$ cat config.mk
export PLATFORM = asap7
export DESIGN_NAME = out_port_buf_flat
export DESIGN_NICKNAME = d
export VERILOG_FILES = /design/src/rtl/out_port_buf_if.sv /design/src/rtl/out_port_buf.sv /design/src/flat_wrapper.sv
export SDC_FILE = /design/constraint.sdc
export NUM_CORES = 1
export LEC_CHECK = 0
export BUFFER_PORTS_ARGS = -buffer_cell BUFx3_ASAP7_75t_R
export CAP_MARGIN = 40
export CORE_ASPECT_RATIO = 2
export CORE_MARGIN = 1.2
export CORE_UTILIZATION = 40
export CORNER = BC
export CTS_BUF_LIST = BUFx8_ASAP7_75t_R
export DETAILED_ROUTE_END_ITERATION = 8
export GPL_TIMING_DRIVEN = 0
export MAX_ROUTING_LAYER = M5
export RECOVER_POWER = 25
export SYNTH_ARGS = -nofsm -noshare
export SYNTH_HDL_FRONTEND = slang
export SYNTH_SLANG_ARGS = --single-unit
$ cat constraint.sdc
# times in ps, capacitances in fF
create_clock -name clock -period 300 [get_ports clock]
set_clock_uncertainty 10 [all_clocks]
set_input_delay 90 -clock clock [delete_from_list [all_inputs] [get_ports clock]]
set_output_delay 90 -clock clock [all_outputs]
set_load 2 [all_outputs]
$ cat src/rtl/out_port_buf_if.sv
// Store-side and display-side signal bundle for out_port_buf.
// ovf_count exists only when OUT_PORT_OVF_CNT_EN is defined.
interface out_port_buf_if #(
    parameter int DEPTH = 4
);
    localparam int LW = $clog2(DEPTH) + 1;

    logic [31:0]   addr;
    logic [31:0]   wdata;
    logic          we;
    logic          wr_ready;
    logic [31:0]   data_out;
    logic          out_valid;
    logic [LW-1:0] level;
    logic          empty;
    logic          full;
    logic          fsm_state;   // 0 = IDLE, 1 = SHOW
`ifdef OUT_PORT_OVF_CNT_EN
    logic [15:0]   ovf_count;
`endif

    // Handshake: a store is taken on a rising edge where we=1, addr matches the
    // port address and wr_ready=1; a store presented while wr_ready=0 is lost.
    modport master (
        output addr, wdata, we,
        input  wr_ready, data_out, out_valid, level, empty, full, fsm_state
`ifdef OUT_PORT_OVF_CNT_EN
        , input ovf_count
`endif
    );

    modport slave (
        input  addr, wdata, we,
        output wr_ready, data_out, out_valid, level, empty, full, fsm_state
`ifdef OUT_PORT_OVF_CNT_EN
        , output ovf_count
`endif
    );
endinterface

$ cat src/rtl/out_port_buf.sv
// FIFO-buffered output port that holds each stored word on data_out for HOLD_CYCLES.
// Optional rejected-store counter enabled by defining OUT_PORT_OVF_CNT_EN.
module out_port_buf #(
    parameter int          DEPTH       = 4,
    parameter int          HOLD_CYCLES = 25000000,
    parameter logic [31:0] PORT_ADDR   = 32'h000000C0
) (
    input  logic          clock,
    input  logic          reset,
    out_port_buf_if.slave bus
);
    localparam int AW = $clog2(DEPTH);
    localparam int LW = AW + 1;
    localparam int CW = (HOLD_CYCLES > 1) ? $clog2(HOLD_CYCLES) : 1;

    typedef enum logic {IDLE = 1'b0, SHOW = 1'b1} state_t;

    state_t        state, next_state;
    logic [31:0]   mem [DEPTH];
    logic [AW-1:0] wr_ptr, rd_ptr;
    logic [LW-1:0] level_q;
    logic [CW-1:0] cnt;
    logic [31:0]   data_q;
    logic          full_w, hit, push, pop;

    assign full_w = (level_q == LW'(DEPTH));
    assign hit    = bus.we && (bus.addr == PORT_ADDR);
    // full comes from the registered level, so a same-edge pop never frees a slot.
    assign push   = hit && !full_w;

    always_comb begin
        next_state = state;
        pop        = 1'b0;
        case (state)
            IDLE: begin
                if (level_q != '0) begin
                    pop        = 1'b1;
                    next_state = SHOW;
                end
            end
            SHOW: begin
                if (cnt == '0) begin
                    if (level_q != '0) pop = 1'b1;
                    else               next_state = IDLE;
                end
            end
            default: next_state = IDLE;
        endcase
    end

    always_ff @(posedge clock) begin
        if (push) mem[wr_ptr] <= bus.wdata;
    end

    always_ff @(posedge clock) begin
        if (reset) begin
            state   <= IDLE;
            wr_ptr  <= '0;
            rd_ptr  <= '0;
            level_q <= '0;
            cnt     <= '0;
            data_q  <= '0;
        end else begin
            state <= next_state;
            if (push) wr_ptr <= wr_ptr + AW'(1);
            if (pop) begin
                data_q <= mem[rd_ptr];
                rd_ptr <= rd_ptr + AW'(1);
                cnt    <= CW'(HOLD_CYCLES - 1);
            end else if (state == SHOW && cnt != '0) begin
                cnt <= cnt - CW'(1);
            end
            case ({push, pop})
                2'b10:   level_q <= level_q + LW'(1);
                2'b01:   level_q <= level_q - LW'(1);
                default: level_q <= level_q;
            endcase
        end
    end

`ifdef OUT_PORT_OVF_CNT_EN
    logic [15:0] ovf_q;

    always_ff @(posedge clock) begin
        if (reset)
            ovf_q <= '0;
        else if (hit && full_w && ovf_q != 16'hFFFF)
            ovf_q <= ovf_q + 16'd1;
    end

    assign bus.ovf_count = ovf_q;
`endif

    assign bus.wr_ready  = !full_w;
    assign bus.full      = full_w;
    assign bus.empty     = (level_q == '0);
    assign bus.level     = level_q;
    assign bus.data_out  = data_q;
    assign bus.out_valid = (state == SHOW);
    assign bus.fsm_state = state;
endmodule

$ cat src/flat_wrapper.sv
// flat-port wrapper written by rule: the top's interface ports become plain ports
module out_port_buf_flat 
#(
    parameter int          DEPTH       = 4,
    parameter int          HOLD_CYCLES = 25000000,
    parameter logic [31:0] PORT_ADDR   = 32'h000000C0
)
  (clock, reset, bus_addr, bus_wdata, bus_we, bus_wr_ready, bus_data_out, bus_out_valid, bus_level, bus_empty, bus_full, bus_fsm_state);
  out_port_buf_if #(.DEPTH(DEPTH)) bus_i ();
  input  logic clock;
  input  logic reset;
  input wire logic [$bits(bus_i.addr)-1:0] bus_addr;
  input wire logic [$bits(bus_i.wdata)-1:0] bus_wdata;
  input wire logic [$bits(bus_i.we)-1:0] bus_we;
  output wire logic [$bits(bus_i.wr_ready)-1:0] bus_wr_ready;
  output wire logic [$bits(bus_i.data_out)-1:0] bus_data_out;
  output wire logic [$bits(bus_i.out_valid)-1:0] bus_out_valid;
  output wire logic [$bits(bus_i.level)-1:0] bus_level;
  output wire logic [$bits(bus_i.empty)-1:0] bus_empty;
  output wire logic [$bits(bus_i.full)-1:0] bus_full;
  output wire logic [$bits(bus_i.fsm_state)-1:0] bus_fsm_state;
  assign bus_i.addr = bus_addr;
  assign bus_i.wdata = bus_wdata;
  assign bus_i.we = bus_we;
  assign bus_wr_ready = bus_i.wr_ready;
  assign bus_data_out = bus_i.data_out;
  assign bus_out_valid = bus_i.out_valid;
  assign bus_level = bus_i.level;
  assign bus_empty = bus_i.empty;
  assign bus_full = bus_i.full;
  assign bus_fsm_state = bus_i.fsm_state;
  out_port_buf #(.DEPTH(DEPTH), .HOLD_CYCLES(HOLD_CYCLES), .PORT_ADDR(PORT_ADDR)) u_core (.clock(clock), .reset(reset), .bus(bus_i));
endmodule
==> out/metrics.cfg <==
[clocking]
post-cts-setup-buffers = 0
cts_tree = done
clock-sinks = 193
clock_latency_ps = 50
numCtsBuffers = 17
h-tree-depth = 4
clk_pin_slew_ps = 14
cts_resized = 0
clock_path_buffers = 2
clockRootBuffer = BUFx8
cts-hold-fix-buffers = 0

[die]
rows = 94
core_area_um2 = 325
initial_core_util_pct = 40.7
dieArea_um2 = 428
die_h_um = 28.1
die-width_um = 15.2
ios = 107

[pwr]
power_density_mw_per_mm2 = 21800
power_frac_seq_pct = 39.4
p_clk_share_pct = 20.8
power_frac_comb_pct = 39.9
switching_share_pct = 35.1
p_leak_nw = 106
p_int_mw = 2.13
irDropWorstVdd_mv = 7.45
p_sw_mw = 1.15

[worst_setup_path]
start_kind = input port
r2r_cells = 8
cp-end-kind = register
critPathMaxFanout = 10
worstSetupPathType = in -> reg
cp_data_arrival_time_ps = 312
cp.required_ps = 331

[synthesis]
ys_warn_count = 1
synth_top_area_cell = DFFHQNx1
synth_cell_types = 31
async_flop_share_pct = 0
ys_top_cells_by_area = DFFHQNx1 43%, NAND2x1 11%, OA21x2 11%
syn_avg_cell_area_um2 = 0.137
ys_seq_area_share_pct = 42.6
ys_seq_elements = 193
synth.top_cell.area_share_pct = 42.6
synthFlopType = DFFHQNx1
synth.net_count = 1031
syn_inst = 964
synth_area_um2 = 132

[min_path]
hp-class = reg -> reg
whs_path_depth = 2

[placement]
port_buffers = 105
placed_area_um2 = 147
dpl.hpwl_um = 2350
gp_congestion = 0.618
place_ws_ps = -31.4

[detailed_routing]
routed_wirelength_um = 3200
drt_first_pass_iters = 4
num_vias = 8990
ant_nets = 0
drc = 0
via_per_inst = 6.98
wl_per_cell_um = 2.49
drt-initial-drc-count = 156

[finish]
diodes = 0
postLayoutCoreUtil_pct = 46.4
syn_to_final_growth_pct = 14.1
design_area_um2 = 151
nNetsFinal = 1155
drive_gt1_share_pct = 44.1

[flow_run]
drv_cap = 0

[global_route]
grt_pass1_wl_um = 4750
grt_max_degree = 17
track_usage_pct = 11.8
grt_pass1_vias = 8430
grt_overflow_total = 0

[timing]
rsz0062_at_grt = false
period_share_pct = 93.8
setup-tns-final_ps = 0
final-setup-viol-count = 0
final.setup.worst_slack_ps = 18.6
fin_crit_ps = 281
hold_violations = 0
whs_ps = 34.2
drv_slew = 0
max_freq_mhz = 3550
tightest_slew_ps = 57.6
max_slew_margin_pct = 82.0

[run_status]
status = finished clean

Yosys cell counts (6+ instances only):
library cell / number
NAND2x1: 164
AOI211x1: 35
BUFx2: 36
OR3x1: 42
BUFx3: 11
DFFHQNx1: 193
AND5x1: 9
OR5x1: 9
BUFx12f: 12
AND4x1: 9
INVx1: 90
AND2x2: 50
AO21x1: 9
OA21x2: 138
OA211x2: 71
AND3x1: 18
XNOR2x2: 14
OR4x1: 11
OR2x2: 6
through the flow:
stage	total power, mW	cells
global route	3.38	1288
finish	3.28	1288
CTS	3.33	1288
detailed placement	2.67	1257
floorplan	2.32	964
global placement	2.67	1257
metal layers:
metal  vias to the layer above  part of all wire (%)  wire, µm  GRT usage (%)
M1                        3532                     -         -              -
M2                        5032                    38      1220           18.8
M3                         376                    54      1720           20.5
M4                          50                   6.1       196           1.76
M5                           0                   2.1        67           2.39
M6                           0                     0         0              -
M7                           -                     0         0              -
worst max-delay path: stages:
cell and delay (ps):
BUFx3 11, OR4x1 26, OR5x1 32, OR5x1 39, OR4x1 32, BUFx6f 18, BUFx12f 22, NAND2x1 10
OA21x2 16
cell usage in the layout (no fill, tap or decap), types with 11 or more instances in the layout:
cell / synthesis / final
INVx1: 90 / 91
AOI211x1: 35 / 35
OR3x1: 42 / 42
OA211x2: 71 / 71
NAND2x1: 164 / 164
AND2x2: 50 / 50
DFFHQNx1: 193 / 193
BUFx2: 36 / 75
OR4x1: 11 / 11
AND3x1: 18 / 18
BUFx8: 0 / 19
BUFx3: 11 / 77
BUFx12f: 12 / 12
XNOR2x2: 14 / 14
OA21x2: 138 / 138
sequential cells by signal (all words and copies together) (netlist names):
name                  count
u_core.bus.fsm_state      1
u_core.cnt               25
u_core.bus.level          3
u_core.bus.data_out      32
u_core.wr_ptr             2
u_core.mem              128
u_core.rd_ptr             2
final timing paths:
check,from,to,slack [ps]
worst max-delay path,bus_addr[16],u_core.mem[3][30]$_DFFE_PP_,19
worst min-delay path,u_core.mem[1][19]$_DFFE_PP_,u_core.mem[1][19]$_DFFE_PP_,34
worst max register to register,u_core.cnt[0]$_SDFFE_PP0P_,u_core.cnt[20]$_SDFFE_PP0P_,28
worst min register to register,u_core.mem[1][19]$_DFFE_PP_,u_core.mem[1][19]$_DFFE_PP_,34
logic make-up (layout without fill, tap and decap cells):
logic type	Yosys count	in the layout	synth area share [%]
and+or+nand+nor	333	333	23.3
xor gates and xnor gates	14	14	1.70
DFF	193	193	42.6
AOI/OAI and AO/OA	265	265	23.3
buffers and inverters	159	295	9.08
power by group through the flow:
stage | registers (mW) | clock network (mW) | logic, mW
finish | 1.29 | 0.681 | 1.31
global route | 1.30 | 0.713 | 1.37
CTS | 1.29 | 0.690 | 1.35
detailed placement | 1.33 | 0 | 1.34
global placement | 1.33 | 0 | 1.34
floorplan | 1.32 | 0 | 1.01
area by class of cell:
| type | instances | area, µm² |
|---|---|---|
| fill | 1715 | 174 |
| multi-input combinational | 612 | 63.8 |
| sequential | 193 | 56.3 |
| timing repair buffer | 105 | 8.66 |
| buffer | 69 | 8.00 |
| tap | 188 | 5.48 |
| inverter | 90 | 3.94 |
| clock buffer | 19 | 3.32 |
| clock inverter | 12 | 1.25 |
(Power assumes the default switching activity.)
